`src/rtl/dbus_pkg.sv`:
```
// rtl/dbus_pkg.sv - shared types and constants for the data-bus splitter
package dbus_pkg;

  typedef enum logic [1:0] {
    ST_IDLE  = 2'd0,
    ST_ISSUE = 2'd1,
    ST_WAIT  = 2'd2,
    ST_RESP  = 2'd3
  } dbus_state_e;

  localparam logic [31:0] DBUS_ERR_DATA = 32'hDEAD_BEEF;
  localparam logic [31:0] DBUS_SEL_MASK = 32'hF000_0000;
  localparam logic [31:0] DBUS_SEL_BASE = 32'h1000_0000;

endpackage

```
`src/rtl/dbus_addr_decode.sv`:
```
// rtl/dbus_addr_decode.sv - address to target select decode (1 = MMIO)
module dbus_addr_decode
  import dbus_pkg::*;
#(
  parameter logic [31:0] SEL_MASK = DBUS_SEL_MASK,
  parameter logic [31:0] SEL_BASE = DBUS_SEL_BASE
) (
  input  logic [31:0] addr,
  output logic        sel
);

  assign sel = ((addr & SEL_MASK) == SEL_BASE);

endmodule

```
`src/rtl/dbus_split2.sv`:
```
// rtl/dbus_split2.sv - one-outstanding data-bus splitter to RAM / MMIO targets
module dbus_split2
  import dbus_pkg::*;
#(
  parameter logic [31:0] SEL_MASK = DBUS_SEL_MASK,
  parameter logic [31:0] SEL_BASE = DBUS_SEL_BASE,
  parameter int unsigned TIMEOUT  = 255
) (
  input  logic        clk,
  input  logic        rst_n,
  input  logic        req_valid,
  output logic        req_ready,
  input  logic [31:0] req_addr,
  input  logic [31:0] req_wdata,
  input  logic        req_we,
  input  logic [3:0]  req_be,
  output logic        rsp_valid,
  output logic [31:0] rsp_rdata,
  output logic        rsp_err,
  output logic        t0_valid,
  input  logic        t0_ready,
  output logic [31:0] t0_addr,
  output logic [31:0] t0_wdata,
  output logic        t0_we,
  output logic [3:0]  t0_be,
  input  logic        t0_rsp_valid,
  input  logic [31:0] t0_rsp_rdata,
  output logic        t1_valid,
  input  logic        t1_ready,
  output logic [31:0] t1_addr,
  output logic [31:0] t1_wdata,
  output logic        t1_we,
  output logic [3:0]  t1_be,
  input  logic        t1_rsp_valid,
  input  logic [31:0] t1_rsp_rdata
);

  // Counter value in the last ISSUE/WAIT cycle before the error response.
  localparam logic [15:0] CNT_LAST = 16'(TIMEOUT - 1);

  dbus_state_e state_q, state_d;
  logic [31:0] addr_q, addr_d;
  logic [31:0] wdata_q, wdata_d;
  logic        we_q, we_d;
  logic [3:0]  be_q, be_d;
  logic        sel_q, sel_d;
  logic [15:0] cnt_q, cnt_d;
  logic [31:0] rdata_q, rdata_d;
  logic        err_q, err_d;

  logic        sel_dec;
  logic        t_ready;
  logic        t_rsp;
  logic [31:0] t_rdata;
  logic        timed_out;

  dbus_addr_decode #(
    .SEL_MASK (SEL_MASK),
    .SEL_BASE (SEL_BASE)
  ) u_decode (
    .addr (req_addr),
    .sel  (sel_dec)
  );

  always_ff @(posedge clk or negedge rst_n) begin
    if (!rst_n) begin
      state_q <= ST_IDLE;
      addr_q  <= '0;
      wdata_q <= '0;
      we_q    <= 1'b0;
      be_q    <= '0;
      sel_q   <= 1'b0;
      cnt_q   <= '0;
      rdata_q <= '0;
      err_q   <= 1'b0;
    end else begin
      state_q <= state_d;
      addr_q  <= addr_d;
      wdata_q <= wdata_d;
      we_q    <= we_d;
      be_q    <= be_d;
      sel_q   <= sel_d;
      cnt_q   <= cnt_d;
      rdata_q <= rdata_d;
      err_q   <= err_d;
    end
  end

  // Only the latched target is observed; the other target's signals are ignored.
  assign t_ready   = sel_q ? t1_ready     : t0_ready;
  assign t_rsp     = sel_q ? t1_rsp_valid : t0_rsp_valid;
  assign t_rdata   = sel_q ? t1_rsp_rdata : t0_rsp_rdata;
  assign timed_out = (cnt_q == CNT_LAST);

  always_comb begin
    state_d = state_q;
    addr_d  = addr_q;
    wdata_d = wdata_q;
    we_d    = we_q;
    be_d    = be_q;
    sel_d   = sel_q;
    cnt_d   = cnt_q;
    rdata_d = rdata_q;
    err_d   = err_q;
    case (state_q)
      ST_IDLE: begin
        if (req_valid) begin
          addr_d  = req_addr;
          wdata_d = req_wdata;
          we_d    = req_we;
          be_d    = req_be;
          sel_d   = sel_dec;
          cnt_d   = '0;
          state_d = ST_ISSUE;
        end
      end
      ST_ISSUE: begin
        cnt_d = cnt_q + 16'd1;
        // A response completes the transaction even in the final timeout cycle.
        if (t_ready && t_rsp) begin
          rdata_d = t_rdata;
          err_d   = 1'b0;
          state_d = ST_RESP;
        end else if (timed_out) begin
          rdata_d = DBUS_ERR_DATA;
          err_d   = 1'b1;
          state_d = ST_RESP;
        end else if (t_ready) begin
          state_d = ST_WAIT;
        end
      end
      ST_WAIT: begin
        cnt_d = cnt_q + 16'd1;
        if (t_rsp) begin
          rdata_d = t_rdata;
          err_d   = 1'b0;
          state_d = ST_RESP;
        end else if (timed_out) begin
          rdata_d = DBUS_ERR_DATA;
          err_d   = 1'b1;
          state_d = ST_RESP;
        end
      end
      ST_RESP: begin
        state_d = ST_IDLE;
      end
      default: begin
        state_d = ST_IDLE;
      end
    endcase
  end

  always_comb begin
    req_ready = (state_q == ST_IDLE);
    rsp_valid = (state_q == ST_RESP);
    rsp_rdata = rdata_q;
    rsp_err   = err_q;
    t0_valid  = (state_q == ST_ISSUE) && !sel_q;
    t1_valid  = (state_q == ST_ISSUE) &&  sel_q;
    t0_addr   = addr_q;
    t0_wdata  = wdata_q;
    t0_we     = we_q;
    t0_be     = be_q;
    t1_addr   = addr_q;
    t1_wdata  = wdata_q;
    t1_we     = we_q;
    t1_be     = be_q;
  end

endmodule

```
`config.mk`:
```
export PLATFORM = asap7
export DESIGN_NAME = dbus_split2
export DESIGN_NICKNAME = d
export VERILOG_FILES = /design/src/rtl/dbus_pkg.sv /design/src/rtl/dbus_addr_decode.sv /design/src/rtl/dbus_split2.sv
export SDC_FILE = /design/constraint.sdc
export NUM_CORES = 1
export LEC_CHECK = 0
export BUFFER_PORTS_ARGS = -buffer_cell BUFx2_ASAP7_75t_R
export CAP_MARGIN = 40
export CORE_MARGIN = 1.2
export CORE_UTILIZATION = 45
export CORNER = TC
export DETAILED_ROUTE_END_ITERATION = 16
export GPL_ROUTABILITY_DRIVEN = 0
export PLACE_DENSITY = 0.79
export SYNTH_ARGS = -nofsm -noshare
export SYNTH_HDL_FRONTEND = slang
export SYNTH_SLANG_ARGS = --single-unit
export TNS_END_PERCENT = 100
```
`constraint.sdc`:
```
# times in ps, capacitances in fF
create_clock -name clk -period 270 [get_ports clk]
set_input_delay 40.5 -clock clk [delete_from_list [all_inputs] [get_ports clk]]
set_output_delay 40.5 -clock clk [all_outputs]
set_load 0.5 [all_outputs]
```
`asap7_excerpts/config.mk`:
```
# Excerpt of asap7/config.mk
# A value set with ?= is a default, which the design's own settings replace.
export DONT_USE_CELLS          = *x1p*_ASAP7* *xp*_ASAP7*
export DONT_USE_CELLS          += SDF* ICG*
export PLACE_DENSITY ?= 0.60
export MIN_ROUTING_LAYER       ?= M2
export MIN_CLK_ROUTING_LAYER   ?= M4
export MAX_ROUTING_LAYER       ?= M7
```
`asap7_excerpts/tech.lef`:
```
# Excerpt of asap7/lef/asap7_tech_1x_201209.lef
LAYER M2
  TYPE ROUTING ;
  DIRECTION HORIZONTAL ;
  WIDTH 0.018 ;
  PITCH 0.045 0.036 ;
END M2
LAYER M3
  TYPE ROUTING ;
  DIRECTION VERTICAL ;
  PITCH 0.036 ;
  WIDTH 0.018 ;
END M3
LAYER M4
  TYPE ROUTING ;
  DIRECTION HORIZONTAL ;
  PITCH 0.048 ;
  WIDTH 0.024 ;
END M4
LAYER M5
  TYPE ROUTING ;
  DIRECTION VERTICAL ;
  PITCH 0.048 ;
  WIDTH 0.024 ;
END M5
LAYER M6
  TYPE ROUTING ;
  DIRECTION HORIZONTAL ;
  PITCH 0.064 ;
  WIDTH 0.032 ;
END M6
LAYER M7
  TYPE ROUTING ;
  DIRECTION VERTICAL ;
  PITCH 0.064 ;
  WIDTH 0.032 ;
  TYPE ROUTING ;
  DIRECTION VERTICAL ;
END M7
# Excerpt of asap7/lef/asap7sc7p5t_28_R_1x_220121a.lef
SITE asap7sc7p5t
  CLASS CORE ;
  SIZE 0.054 BY 0.270 ;
END asap7sc7p5t
```
`asap7_excerpts/setRC.tcl`:
```
# Excerpt of asap7/setRC.tcl
# kohm/um and fF/um, for estimates until the routed wires are extracted.
set_layer_rc -layer M2 -resistance 4.62311E-02 -capacitance 1.84542E-01
set_layer_rc -layer M3 -resistance 3.63251E-02 -capacitance 1.53955E-01
set_layer_rc -layer M4 -resistance 2.03083E-02 -capacitance 1.89434E-01
set_layer_rc -layer M5 -resistance 1.93005E-02 -capacitance 1.71593E-01
set_layer_rc -layer M6 -resistance 1.18619E-02 -capacitance 1.76146E-01
set_layer_rc -layer M7 -resistance 1.25311E-02 -capacitance 1.47030E-01
set_wire_rc -signal -resistance 3.23151E-02 -capacitance 1.73323E-01
set_wire_rc -clock -resistance 5.13971E-02 -capacitance 1.44549E-01
```
`asap7_excerpts/cells.lib`:
```
/* Excerpt of the cell library that the flow read, with its values unchanged. Cells: for some kinds
   of gate, the type with the most total area after synthesis (run 1). It also covers part of the
   worst setup path after synthesis (run 1). Delay tables are given for some arcs of that path, cut
   to the rows and columns near its slews and loads. Where several tables fit an arc's edges, the
   slowest sets its delay; tables that set no delay on this path are left out. Units and nominal
   conditions, the same in each file, are given once. Everything else is left out. */
/* asap7/lib/NLDM/asap7sc7p5t_AO_RVT_TT_nldm_211120.lib.gz */
library (asap7sc7p5t_AO_RVT_TT_nldm_211120) {
  delay_model : table_lookup;
  capacitive_load_unit (1,ff);
  leakage_power_unit : "1pW";
  time_unit : "1ps";
  voltage_unit : "1V";
  nom_temperature : 25;
  nom_voltage : 0.7;
  operating_conditions (PVT_0P7V_25C) {
    process : 1;
    temperature : 25;
    voltage : 0.7;
  }
  cell (AO21x1_ASAP7_75t_R) {
    area : 0.08748;
    leakage_power () {
      value : 121.333;
    }
    pin (Y) {
      direction : output;
      function : "(A1 * A2) + (B)";
    }
    pin (A1) {
      direction : input;
      capacitance : 0.556025;
      rise_capacitance : 0.556025;
      fall_capacitance : 0.547479;
    }
    pin (A2) {
      direction : input;
      capacitance : 0.57002;
      rise_capacitance : 0.57002;
      fall_capacitance : 0.56961;
    }
    pin (B) {
      direction : input;
      capacitance : 0.570737;
      rise_capacitance : 0.56451;
      fall_capacitance : 0.570737;
    }
  }
}
/* asap7/lib/NLDM/asap7sc7p5t_INVBUF_RVT_TT_nldm_220122.lib.gz */
library (asap7sc7p5t_INVBUF_RVT_TT_nldm_211120) {
  lu_table_template (delay_template_7x7_x1) {
    variable_1 : input_net_transition;
    variable_2 : total_output_net_capacitance;
  }
  cell (BUFx2_ASAP7_75t_R) {
    area : 0.0729;
    leakage_power () {
      value : 136.426;
    }
    pin (Y) {
      direction : output;
      function : "A";
    }
    pin (A) {
      direction : input;
      capacitance : 0.534279;
      rise_capacitance : 0.534279;
      fall_capacitance : 0.53423;
    }
  }
  cell (BUFx3_ASAP7_75t_R) {
    area : 0.08748;
    pin (Y) {
      direction : output;
      function : "A";
      timing () {
        related_pin : "A";
        timing_sense : positive_unate;
        timing_type : combinational;
        cell_rise (delay_template_7x7_x1) {
          index_1 ("20, 40");
          index_2 ("5.76, 11.52");
          values ( \
            "26.961, 34.7612", \
            "32.3295, 40.228" \
          );
        }
      }
    }
    pin (A) {
      direction : input;
      capacitance : 0.62959;
      rise_capacitance : 0.62959;
      fall_capacitance : 0.629566;
    }
  }
}
/* asap7/lib/NLDM/asap7sc7p5t_OA_RVT_TT_nldm_211120.lib.gz */
library (asap7sc7p5t_OA_RVT_TT_nldm_211120) {
  lu_table_template (delay_template_7x7_x1) {
    variable_1 : input_net_transition;
    variable_2 : total_output_net_capacitance;
  }
  cell (OA22x2_ASAP7_75t_R) {
    area : 0.1458;
    pin (Y) {
      direction : output;
      function : "(A1 * B1) + (A1 * B2) + (A2 * B1) + (A2 * B2)";
      timing () {
        related_pin : "A1";
        timing_sense : positive_unate;
        timing_type : combinational;
        when : "(!A2 * B1 * !B2)";
        cell_rise (delay_template_7x7_x1) {
          index_1 ("10, 20, 40");
          index_2 ("1.44, 2.88");
          values ( \
            "23.5744, 27.2703", \
            "26.9559, 30.6423", \
            "32.7107, 36.4427" \
          );
        }
      }
    }
    pin (A1) {
      direction : input;
      capacitance : 0.547235;
      rise_capacitance : 0.540577;
      fall_capacitance : 0.547235;
    }
    pin (A2) {
      direction : input;
      capacitance : 0.585863;
      rise_capacitance : 0.585863;
      fall_capacitance : 0.585277;
    }
    pin (B1) {
      direction : input;
      capacitance : 0.500152;
      rise_capacitance : 0.500072;
      fall_capacitance : 0.500152;
    }
    pin (B2) {
      direction : input;
      capacitance : 0.554659;
      rise_capacitance : 0.554659;
      fall_capacitance : 0.547861;
    }
  }
}
/* asap7/lib/NLDM/asap7sc7p5t_SEQ_RVT_TT_nldm_220123.lib */
library (asap7sc7p5t_SEQ_RVT_TT_nldm_220123) {
  lu_table_template (delay_template_7x7) {
    variable_1 : input_net_transition;
    variable_2 : total_output_net_capacitance;
  }
  cell (DFFASRHQNx1_ASAP7_75t_R) {
    area : 0.37908;
    leakage_power () {
      value : 288.555;
    }
    pin (QN) {
      direction : output;
      function : "IQN";
      timing () {
        related_pin : "CLK";
        timing_sense : non_unate;
        timing_type : rising_edge;
        cell_rise (delay_template_7x7) {
          index_1 ("5, 10, 20");
          index_2 ("2.88, 5.76");
          values ( \
            "65.0016, 79.1087", \
            "66.7304, 80.8384", \
            "70.0939, 84.197" \
          );
        }
      }
    }
    pin (CLK) {
      direction : input;
      capacitance : 0.462899;
      rise_capacitance : 0.462899;
      fall_capacitance : 0.461096;
    }
    pin (D) {
      direction : input;
      capacitance : 0.561679;
      rise_capacitance : 0.561679;
      fall_capacitance : 0.558755;
    }
    pin (RESETN) {
      direction : input;
      capacitance : 0.73979;
      rise_capacitance : 0.73979;
      fall_capacitance : 0.737324;
    }
    pin (SETN) {
      direction : input;
      capacitance : 1.07945;
      rise_capacitance : 1.07724;
      fall_capacitance : 1.07945;
    }
    ff (IQN,IQNN) {
      clear : "!SETN";
      clocked_on : "CLK";
      next_state : "!D";
      preset : "!RESETN";
    }
  }
}
/* asap7/lib/NLDM/asap7sc7p5t_SIMPLE_RVT_TT_nldm_211120.lib.gz */
library (asap7sc7p5t_SIMPLE_RVT_TT_nldm_211120) {
  lu_table_template (delay_template_7x7_x1) {
    variable_1 : input_net_transition;
    variable_2 : total_output_net_capacitance;
  }
  cell (AND2x2_ASAP7_75t_R) {
    area : 0.08748;
    leakage_power () {
      value : 149.786;
    }
    pin (Y) {
      direction : output;
      function : "(A * B)";
    }
    pin (A) {
      direction : input;
      capacitance : 0.483326;
      rise_capacitance : 0.483326;
      fall_capacitance : 0.470103;
    }
    pin (B) {
      direction : input;
      capacitance : 0.526322;
      rise_capacitance : 0.526025;
      fall_capacitance : 0.526322;
    }
  }
  cell (AND3x2_ASAP7_75t_R) {
    area : 0.10206;
    pin (Y) {
      direction : output;
      function : "(A * B * C)";
      timing () {
        related_pin : "C";
        timing_sense : positive_unate;
        timing_type : combinational;
        cell_rise (delay_template_7x7_x1) {
          index_1 ("10, 20, 40, 80");
          index_2 ("1.44, 2.88, 5.76, 11.52");
          values ( \
            "29.4697, 33.7003, 40.7189, 53.0477", \
            "31.2282, 35.4503, 42.4822, 54.8021", \
            "34.4081, 38.6783, 45.7225, 58.0722", \
            "39.4322, 43.8043, 50.9881, 63.4838" \
          );
        }
      }
    }
    pin (A) {
      direction : input;
      capacitance : 0.590458;
      rise_capacitance : 0.589166;
      fall_capacitance : 0.590458;
    }
    pin (B) {
      direction : input;
      capacitance : 0.550805;
      rise_capacitance : 0.550805;
      fall_capacitance : 0.539369;
    }
    pin (C) {
      direction : input;
      capacitance : 0.584114;
      rise_capacitance : 0.584114;
      fall_capacitance : 0.571866;
    }
  }
  cell (AND4x1_ASAP7_75t_R) {
    area : 0.10206;
    pin (Y) {
      direction : output;
      function : "(A * B * C * D)";
      timing () {
        related_pin : "A";
        timing_sense : positive_unate;
        timing_type : combinational;
        cell_rise (delay_template_7x7_x1) {
          index_1 ("20, 40, 80");
          index_2 ("0.72, 1.44, 2.88");
          values ( \
            "30.1695, 34.3027, 41.2806", \
            "35.3455, 39.5415, 46.5247", \
            "42.5399, 46.7576, 53.8977" \
          );
        }
      }
    }
    pin (A) {
      direction : input;
      capacitance : 0.59462;
      rise_capacitance : 0.593463;
      fall_capacitance : 0.59462;
    }
    pin (B) {
      direction : input;
      capacitance : 0.552521;
      rise_capacitance : 0.552521;
      fall_capacitance : 0.541169;
    }
    pin (C) {
      direction : input;
      capacitance : 0.549304;
      rise_capacitance : 0.549304;
      fall_capacitance : 0.53609;
    }
    pin (D) {
      direction : input;
      capacitance : 0.567779;
      rise_capacitance : 0.567779;
      fall_capacitance : 0.554802;
    }
  }
  cell (AND5x1_ASAP7_75t_R) {
    area : 0.11664;
    pin (Y) {
      direction : output;
      function : "(A * B * C * D * E)";
      timing () {
        related_pin : "E";
        timing_sense : positive_unate;
        timing_type : combinational;
        cell_rise (delay_template_7x7_x1) {
          index_1 ("10, 20");
          index_2 ("5.76, 11.52");
          values ( \
            "61.6169, 85.1596", \
            "63.2084, 86.7433" \
          );
        }
      }
    }
    pin (A) {
      direction : input;
      capacitance : 0.515454;
      rise_capacitance : 0.513543;
      fall_capacitance : 0.515454;
    }
    pin (B) {
      direction : input;
      capacitance : 0.467662;
      rise_capacitance : 0.467662;
      fall_capacitance : 0.45698;
    }
    pin (C) {
      direction : input;
      capacitance : 0.466734;
      rise_capacitance : 0.466734;
      fall_capacitance : 0.454886;
    }
    pin (D) {
      direction : input;
      capacitance : 0.468173;
      rise_capacitance : 0.468173;
      fall_capacitance : 0.455267;
    }
    pin (E) {
      direction : input;
      capacitance : 0.505024;
      rise_capacitance : 0.505024;
      fall_capacitance : 0.491115;
    }
  }
}
```
After elaboration in Yosys (flattened, before gate mapping)
Index checks and enable logic that the tools add are counted.
{"block": "word_totals", "regBits": 121, "in_bits": 140, "out_inout_bits": 175, "word_cells": 49}
{"block": "classes", "n_addsub": 1, "eq_ne": 8, "muxes": 20, "reduce_logical": 11}
{"cell": "$mux 32", "n": 4}
{"cell": "$pmux 32 s2", "n": 1}
{"cell": "$pmux 16 s2", "n": 1}
{"cell": "$add 16x1->16 const B", "n": 1}
{"cell": "$eq 16x8->1 const B", "n": 1}
{"cell": "$mux 16", "n": 1}
{"cell": "$mux 2", "n": 6}
{"cell": "$pmux 2 s4", "n": 1}
{"cell": "$mux 1", "n": 5}
{"cell": "$eq 2x2->1 const B", "n": 2}
{"cell": "$eq 4x1->1 const B", "n": 1}
{"cell": "$ne 4x4->1 const B", "n": 1}
{"cell": "$reduce_and 2->1", "n": 2}
{"cell": "$reduce_bool 2->1", "n": 2}
{"cell": "$logic_and 1x1->1", "n": 3}
{"cell": "$ne 3x3->1 const B", "n": 1}
{"cell": "$reduce_and 3->1", "n": 1}
{"cell": "$eq 2x1->1 const B", "n": 1}
{"cell": "$logic_not 2->1", "n": 1}
{"cell": "$ne 2x2->1 const B", "n": 1}
{"cell": "$pmux 1 s2", "n": 1}
{"cell": "$reduce_or 2->1", "n": 1}
{"cell": "$logic_not 1->1", "n": 1}

Depth between registers and ports, before layout
Gate-level depths: netlist (run 1).
{"block": "logic_depth", "ltp_word": 5, "ltp_mapped": 7, "depth_no_buf": 4}

Modules after synthesis
From an unflattened synthesis (run 1), not the netlist that was laid out.
{"block": "hier_totals", "cells_unflattened": 707, "area_unflattened_um2": 91.854}
{"mod": "dbus_split2", "n_inst": 1, "cells_each": 703, "area_per_inst_um2": 91.606, "seq_area_each_um2": 45.869}
{"mod": "dbus_addr_decode", "n_inst": 1, "cells_each": 4, "area_per_inst_um2": 0.248, "seq_area_each_um2": 0.000}

Least setup slack after synthesis (run 1)
Ideal clock, no wire load.
{"block": "synth_timing", "path_kind": "reg2reg", "from": "reg cnt_q[0]", "to": "reg rdata_q[30], in the netlist rsp_rdata[30]", "setup_ps": 18.8, "arrival_ps": 254.3, "required_time_ps": 251.2, "path_slack_ps": -3.1, "path_stages_with_launch": 6, "path_buffers": 1, "synth_period_minus_slack_ps": 273.1, "cell_sequence": "DFFASRHQNx1 -> AND4x1 -> AND5x1 -> AND3x2 -> BUFx3 -> OA22x2"}
{"block": "synth_via", "elab_chain_cells": 4, "elab_cells_between_ends": 5, "classes_between": "1 x eq/ne; 4 x mux"}
{"item": "start, declared", "line_no": "dbus_split2.sv:47", "source": "logic [15:0] cnt_q, cnt_d;"}
{"item": "start signal, assigned", "line_no": "dbus_split2.sv:83", "source": "cnt_q <= cnt_d;"}
{"item": "$eq 16x8->1 *", "line_no": "dbus_split2.sv:93", "source": "assign timed_out = (cnt_q == CNT_LAST);"}
{"item": "$mux 32 *"}
{"item": "$mux 32 (on tied branches)"}
{"item": "$pmux 32 s2 *"}
{"item": "end signal, assigned", "line_no": "dbus_split2.sv:84", "source": "rdata_q <= rdata_d;"}
{"item": "end, declared", "line_no": "dbus_split2.sv:48", "source": "logic [31:0] rdata_q, rdata_d;"}
Mark *: on every way between the ends. The rest lies on a longest branch, timed or not.
A chain may end at the register's enable or synchronous reset.

Final worst setup path (run 1)
{"block": "layout_timing", "from": "reg state_q[0]", "to": "reg rdata_q[6], in the netlist rsp_rdata[6]"}
{"block": "layout_via", "elab_chain_cells": 2, "elab_cells_between_ends": 4, "classes_between": "2 x eq/ne; 1 x mux; 1 x reduce/logical"}
{"item": "start, declared", "line_no": "dbus_split2.sv:41", "source": "dbus_state_e state_q, state_d;"}
{"item": "start signal, assigned", "line_no": "dbus_split2.sv:77", "source": "state_q <= state_d;"}
{"item": "$eq 2x2->1 or $eq 2x1->1 (tied branches)", "line_no": "dbus_split2.sv:105", "source": "case (state_q)"}
{"item": "$pmux 32 s2 or $reduce_bool 2->1 (tied branches)"}
Several ways; a longest one is shown, not always the timed one.

Use of the excerpt's cells after synthesis (run 1)
{"cell": "DFFASRHQNx1", "n": 121, "total_area_um2": 45.869}
{"cell": "AO21x1", "n": 137, "total_area_um2": 11.985}
{"cell": "AND2x2", "n": 111, "total_area_um2": 9.710}
{"cell": "BUFx2", "n": 97, "total_area_um2": 7.071}
{"cell": "OA22x2", "n": 24, "total_area_um2": 3.499}
{"cell": "BUFx3", "n": 13, "total_area_um2": 1.137}
{"cell": "AND5x1", "n": 3, "total_area_um2": 0.350}
{"cell": "AND4x1", "n": 3, "total_area_um2": 0.306}
{"cell": "AND3x2", "n": 1, "total_area_um2": 0.102}
{"cell": "other types (23)", "n": 210, "total_area_um2": 15.440}
{"cell": "total", "n": 720, "total_area_um2": 95.470}

Cell delays on the worst setup path before layout (run 1)
Ideal clock, no wire load.
{"block": "synth_path_start", "path_kind": "reg2reg", "launch_clock_arrival_ps": 0.0}
{"cell": "DFFASRHQNx1", "arc": "CLK -> QN", "edges": "rise -> rise", "in_slew_ps": 0.0, "load_fF": 4.51, "arc_delay_ps": 71.3}
{"cell": "AND4x1", "arc": "A -> Y", "edges": "rise -> rise", "in_slew_ps": 52.9, "load_fF": 0.51, "arc_delay_ps": 36.4}
{"cell": "AND5x1", "arc": "E -> Y", "edges": "rise -> rise", "in_slew_ps": 13.6, "load_fF": 2.17, "arc_delay_ps": 47.5}
{"cell": "AND3x2", "arc": "C -> Y", "edges": "rise -> rise", "in_slew_ps": 29.4, "load_fF": 3.32, "arc_delay_ps": 38.0}
{"cell": "BUFx3", "arc": "A -> Y", "edges": "rise -> rise", "in_slew_ps": 22.9, "load_fF": 9.56, "arc_delay_ps": 32.9}
{"cell": "OA22x2", "arc": "A1 -> Y", "edges": "rise -> rise", "in_slew_ps": 32.0, "load_fF": 0.56, "arc_delay_ps": 28.2}
{"block": "synth_capture", "arrival_ps": 254.3, "required_time_ps": 251.2, "path_slack_ps": -3.1}

==> results.md, run 1 <==
* Die area at 288 um^2
* DP HPWL at around 1.8 mm
* Critical Path AT at ~340 ps
* Via count at about 8,400
* Worst-path cell chain: BUFx3, XOR2x2, OA211x2, NAND2x2, BUFx3, OA22x2
* Max Slew Vio Count at 0
* Power Dens Cells at ~23,000 nW/um^2
* Maximum vdd drop at 6450 uV
* Clock transition at path regs at about 15 ps
* # clock sinks at roughly 120
* Die Span Y at approximately 17 um
* M2 wire length at between 800 and 900 um
* Grt ovf at 0
* CTS tree: done
* TritonCTS Buffers at 17
* Sequential element share of the synthesized area at about half
* Slew HR at 65.5%
* Setup violators final at 53
* Failing checks: setup timing
* Outcome: finished, violations left
* H-tree Lvls at 4
* Total Routing Usage GR at between 10% and 20%
* Period utilization at 103%
* Setup WS post-layout at -6.77 ps
* Top Metal Used: M5
* Yosys cell types at 32
* Switching part of the total at 33.6%
* Crit path launch type: flip-flop
* Share of cells above drive strength 1 at a little under three fifths
* Rows at 53
* Longest Clk Path Bufs at 2
* Iter 0 DRT Violations at 214
* Flop pwr share at between 20% and 30%
* Final ANT Viol Nets at 0
* Later-pin clock latency in the skew report at roughly 82 ps
* Via-per-instance ratio at 6.16
* Sw Pwr at approximately 1.1 mW
* Leakage at about 110 nW
* Synthesis-to-layout area growth at 46.9%
* CP Buf/Inv Count at 2
* First-pass DRT Iterations at 4
* Top delay family on crit path: compound AO/OA/AOI/OAI gates
* Most used cell along the critical path: BUFx3
* Fin Setup TNS at -190 ps
* Yosys warning total at 1
* # IOs at 315
* Initial Util at between 40 and 50%
* Cell Int Power at approximately 2.1 mW
* RSZ-0062 raised after global routing: yes
* M3 wire length at between 1 and 1.5 mm
* Fin. Hold Viols at 0
* Pin count of the biggest net entering global routing at 50
* Ys async rst share at 100%
* Critical path required time at roughly 330 ps
* Number of max-cap violations at 0
* Die width at about 17 um
* CP max-delay cell: DFFASRHQNx1
* Routed Wire Length at ~2.6 mm
* Clock power share at 17.6%
* M4 wire len at roughly 370 um
* FILL cells at between 1,000 and 1,500
* CTS Root Cell: BUFx4
* Syn avg cell area at 0.133 um^2
* Max Fclk at between 3000 and 4000 MHz
* Crit Path Max Fanout at 5
* Crit path kind: flip-flop to flip-flop
* Critical Path End Type: flip-flop
* Combinational share of power at 53.6%
* Drt drc at 0
* Via count of the first global-routing pass at ~8,100
* Post-placement cell count at roughly 1,200
* HP Class: input pin to flip-flop
* Synthesized area at between 90 and 100 um^2
* Mapped Cells at 720
* R2R setup slack at -7 ps
* Wire per inst at 1.89 um
* NumNets Final at between 1,000 and 1,500
* Core area at just over 200 um^2
* First-pass GRT wire length at 3.92 mm
* Main synth FF type: DFFASRHQNx1
* Antenna diodes at 0
* Fin Clk Skew at just under 5 ps
* Crit path largest cell delay at 67 ps
* Yosys reg bits at 121
* Worst slew pin tran at 110 ps
* Tmin final at between 200 and 300 ps
* Port buffer count at approximately 310
* Post-Layout Cell Count at about 1,400
[cells in the mapped netlist (5+ instances only)]
cell type    instances  area share [%]
OR2x2                5            0.46
OAI21x1              6            0.73
OA211x2              8            0.98
OR3x1                6            0.55
NOR2x1              10            0.92
DFFASRHQNx1        121              48
OA22x2              24             3.7
OA21x2               5            0.53
BUFx3               13             1.2
AO21x1             137              13
BUFx2               97             7.4
AND3x1               9            0.82
AOI21x1              9             1.1
AND2x2             111              10
INVx1              119             5.5
OAI22x1              8             1.2
[layer usage]
metal	track usage [%]	vias to the layer above
M4	5.51	174
M6	0	0
M7	0	-
M3	19.6	710
M2	22.8	4340
M1	-	3160
M5	4.18	0
[state kept, by name (all words and copies together), names as in the netlist]
| name | count |
|---|---|
| t0_be | 4 |
| state_q | 2 |
| t0_wdata | 32 |
| rsp_rdata | 32 |
| sel_q | 1 |
| t0_we | 1 |
| t0_addr | 32 |
| cnt_q | 16 |
| rsp_err | 1 |
[worst paths after layout]
kind,from,cells after the start,end
min in group asynchronous,rst_n,4,t0_addr[13]
setup reg to reg,state_q[0],6,rsp_rdata[6]
setup / recovery,state_q[0],6,rsp_rdata[6]
hold reg to reg,rsp_rdata[20],2,rsp_rdata[20]
hold / removal,t1_rsp_rdata[31],3,rsp_rdata[31]
max in group asynchronous,rst_n,4,rsp_rdata[25]
[layout make-up]
class	count	area (um^2)	area share (%)
inverters	119	5.29	3.77
multi-input cells	365	36.1	25.8
repair buffers	496	39.5	28.2
clock buffers	20	3.95	2.82
well taps	106	3.09	2.20
flip-flops and latches	121	45.9	32.7
tie cells	121	5.29	3.77
clock inverters	12	1.09	0.780
[cell families (layout without fill, tap and decap cells)]
kind of cell    Yosys count  count (layout)  share of synthesized area [%]
buf+inv                 233             647                           14.7
simple gates            158             158                           15.0
compound gates          205             205                           21.9
xor+xnor                  2               2                          0.336
other cells               1             121                         0.0458
flops                   121             121                           48.0
[power groups by stage]
stage	sequential, mW	clock (mW)	combinational [mW]
after floorplan	0.914	0	1.10
after global placement	0.927	0	1.51
after detailed placement	0.931	0	1.52
after CTS	0.918	0.571	1.63
after global routing	0.928	0.588	1.80
final	0.917	0.563	1.71
[timing repair]
item                                    CTS  global route
pin swaps                                 3             6
hold endpoints to repair                111            14
setup buffers                            11             5
endpoints found under the setup margin    4           115
gates cloned                              1             3
hold buffers                            105            14
gates resized for setup                  21            34
[per-stage QoR]
stage	utilization [%]	area, um^2	setup slack, ps	power (mW)	hold slack [ps]
6_report	67.7	140	-6.77	3.19	6.08
5_1_grt	67.7	140	-11.3	3.32	1.27
4_1_cts	66.2	137	-3.86	3.12	0.201
3_5_place_dp	59.2	123	0.834	2.45	53.7
3_3_place_gp	59.2	123	5.21	2.43	54.0
2_1_floorplan	-	101	-1.90	2.01	19.3
[cell usage in the layout (no fill, tap or decap), types with 16 or more instances in the layout]
cell / count
AO21x1: 137
AND2x2: 102
BUFx2: 428
TIEHIx1: 121
INVx1: 116
DFFASRHQNx1: 121
BUFx3: 41
BUFx6f: 16
OA22x2: 24
BUFx10: 21
[worst reg2reg max path: stages (launching register included)]
cell and delay [ps]:
DFFASRHQNx1 67, BUFx3 28, XOR2x2 29, OA211x2 48, NAND2x2 31, BUFx3 30
OA22x2 24
Power figures use the tool's default switching activity.
==> inputs of run 2 (changes only) <==
--- a/config.mk
+++ b/config.mk
@@ -8,11 +8,10 @@
 export BUFFER_PORTS_ARGS = -buffer_cell BUFx2_ASAP7_75t_R
 export CAP_MARGIN = 40
 export CORE_MARGIN = 1.2
-export CORE_UTILIZATION = 45
+export CORE_UTILIZATION = 35
 export CORNER = TC
 export DETAILED_ROUTE_END_ITERATION = 16
 export GPL_ROUTABILITY_DRIVEN = 0
-export PLACE_DENSITY = 0.79
 export SYNTH_ARGS = -nofsm -noshare
 export SYNTH_HDL_FRONTEND = slang
 export SYNTH_SLANG_ARGS = --single-unit
==> run 2 against run 1 <==
Net effect: the run still ends with setup timing unresolved; clock power increased by 2%; setup slack worse by 0.89 ps; fmax shrank 0.32%; first-iteration DRC count decreased by 41%; utilization decreased by 15 points; critical path depth unchanged; critical endpoint is now rsp_rdata[30]; largest cell class unchanged.
==> results.md, run 2 (same netlist as run 1, synthesis figures left out) <==
* Outcome: finished, violations left
* Failing checks: setup timing
* Via-per-instance ratio at slightly below 6
* Finished Cell Area at approximately 140 um^2
* Period utilization at 103%
* CTS Root Cell: BUFx4
* Die width at 18.9 um
* Leakage at around 110 nW
* Core area at between 200 and 300 um^2
* Endpoint, Worst Hold: rsp_rdata[6]
* Grt ovf at 0
* Fin. Hold Viols at 0
* Die Span Y at roughly 19 um
* Placed Area at ~120 um^2
* Number of max-cap violations at 0
* Antenna diodes at 0
* Pin count of the biggest net entering global routing at 54
* Commonest cells after routing, fill and taps aside: 428 x BUFx2, 137 x AO21x1, 121 x DFFASRHQNx1, 121 x TIEHIx1, 117 x INVx1
* Fin Setup TNS at -124 ps
* Wire per inst at between 1.5 and 2 um
* Reg2Reg Launch Point: state_q[0]
* Via count of the first global-routing pass at roughly 7,600
* Most common cell after layout, fill and taps aside: BUFx2
* First-pass GRT wire length at 3.90 mm
* Hold depth at 3
* Max Slew Vio Count at 0
* R2R setup slack at -8 ps
* R2r worst-path depth at 6
* Worst slew pin tran at 138 ps
* Final ANT Viol Nets at 0
* Drt drc at 0
* Power Dens Cells at around 23,000 nW/um^2
* Rows at 60
* Tmin final at approximately 280 ps
* Longest Clk Path Bufs at 2
* Total Routing Usage GR at under 10%
* Routed Wire Length at 2.49 mm
* HP Class: input pin to flip-flop
* CTS tree: done
* TritonCTS Buffers at 17
* Fin Clk Skew at 5.57 ps
* Setup violators final at 29
* Die area at between 300 and 400 um^2
* FILL cells at around 1,500
* Port buffer count at about 310
* Maximum vdd drop at approximately 8700 uV
* Crit path launch type: flip-flop
* # clock sinks at between 100 and 150
* Share of cells above drive strength 1 at between 50% and 60%
* Crit path kind: flip-flop to flip-flop
* NumNets Final at about 1,400
* Clock transition at path regs at roughly 15 ps
* Slew HR at 57.0%
* Synthesis-to-layout area growth at 46.5%
* Via count at about 8,000
* First-pass DRT Iterations at 3
* Critical Path End Type: flip-flop
* Crit Path Max Fanout at 10
* Critical Path AT at approximately 340 ps
* # IOs at approximately 320
* Max Fclk at 3600 MHz
* RSZ-0062 raised after global routing: yes
* Min-delay src: t1_rsp_rdata[6]
* Later-pin clock latency in the skew report at roughly 84 ps
* Reg2reg end: rsp_rdata[30]
* Setup WS post-layout at -7.65 ps
* DP HPWL at 1.85 mm
* Critical path required time at approximately 330 ps
* Iter 0 DRT Violations at ~130
* H-tree Lvls at 4
* Initial Util at a little over a third
## run 2: worst max path at each step
stage	start	endpoint	slack, ps	cells past startpoint
2_1_floorplan	cnt_q[0]	rsp_rdata[10]	-2	5
3_3_place_gp	state_q[0]	t0_addr[14]	2	5
3_5_place_dp	state_q[0]	t0_addr[24]	0.06	5
4_1_cts	state_q[1]	t0_valid	-8	3
5_1_grt	state_q[1]	t0_valid	-14	3
6_report	state_q[0]	rsp_rdata[30]	-8	6
## run 2: final cells by class
| type | instances | area, um^2 | share of cell area [%] |
|---|---|---|---|
| multi-input cells | 365 | 36.0 | 25.8 |
| clock buffers | 23 | 4.37 | 3.13 |
| flip-flops and latches | 121 | 45.9 | 32.8 |
| clock inverters | 9 | 0.744 | 0.532 |
| tie cells | 121 | 5.29 | 3.79 |
| inverters | 119 | 5.23 | 3.74 |
| repair buffers | 496 | 38.8 | 27.7 |
| well taps | 120 | 3.50 | 2.50 |
## run 2: routing by layer
metal	global-route usage, %	wire length [um]	share of wire, %
M6	0	0	0
M4	3.57	275	11
M5	3.03	137	5.5
M2	19.9	1020	41
M3	14.5	1060	42
M7	0	0	0
## run 2: timing repair
item / 4_1_cts / 5_1_grt
hold buffers: 110 / 8
cloned: 3 / 0
pin swaps: 7 / 2
setup buffers: 8 / 0
hold endpoints to repair: 120 / 8
endpoints found under the setup margin: 71 / 99
resized for setup: 29 / 5
## run 2: power breakdown
group          internal [mW]  switching [mW]
Combinational          0.931           0.728
Sequential             0.834          0.0805
Clock                  0.344           0.229
## run 2: worst max-delay path, stage by stage, from the launching register on
cell         delay [ps]
DFFASRHQNx1          66
BUFx3                29
XOR2x2               28
OA211x2              49
NAND2x2              31
BUFx6f               28
OA22x2               23
## run 2: metrics by stage
| stage | power, mW | hold WS, ps | instances | worst slack (ps) | util, % |
|---|---|---|---|---|---|
| 2_1_floorplan | 2.01 | 19.3 | 840 | -1.90 | - |
| 3_3_place_gp | 2.48 | 56.4 | 1213 | 1.92 | 46.5 |
| 3_5_place_dp | 2.49 | 55.7 | 1213 | 0.0602 | 46.5 |
| 4_1_cts | 3.16 | 0.00231 | 1366 | -7.96 | 52.0 |
| 5_1_grt | 3.28 | 0.181 | 1374 | -14.3 | 52.4 |
| 6_report | 3.15 | 4.07 | 1374 | -7.65 | 52.4 |
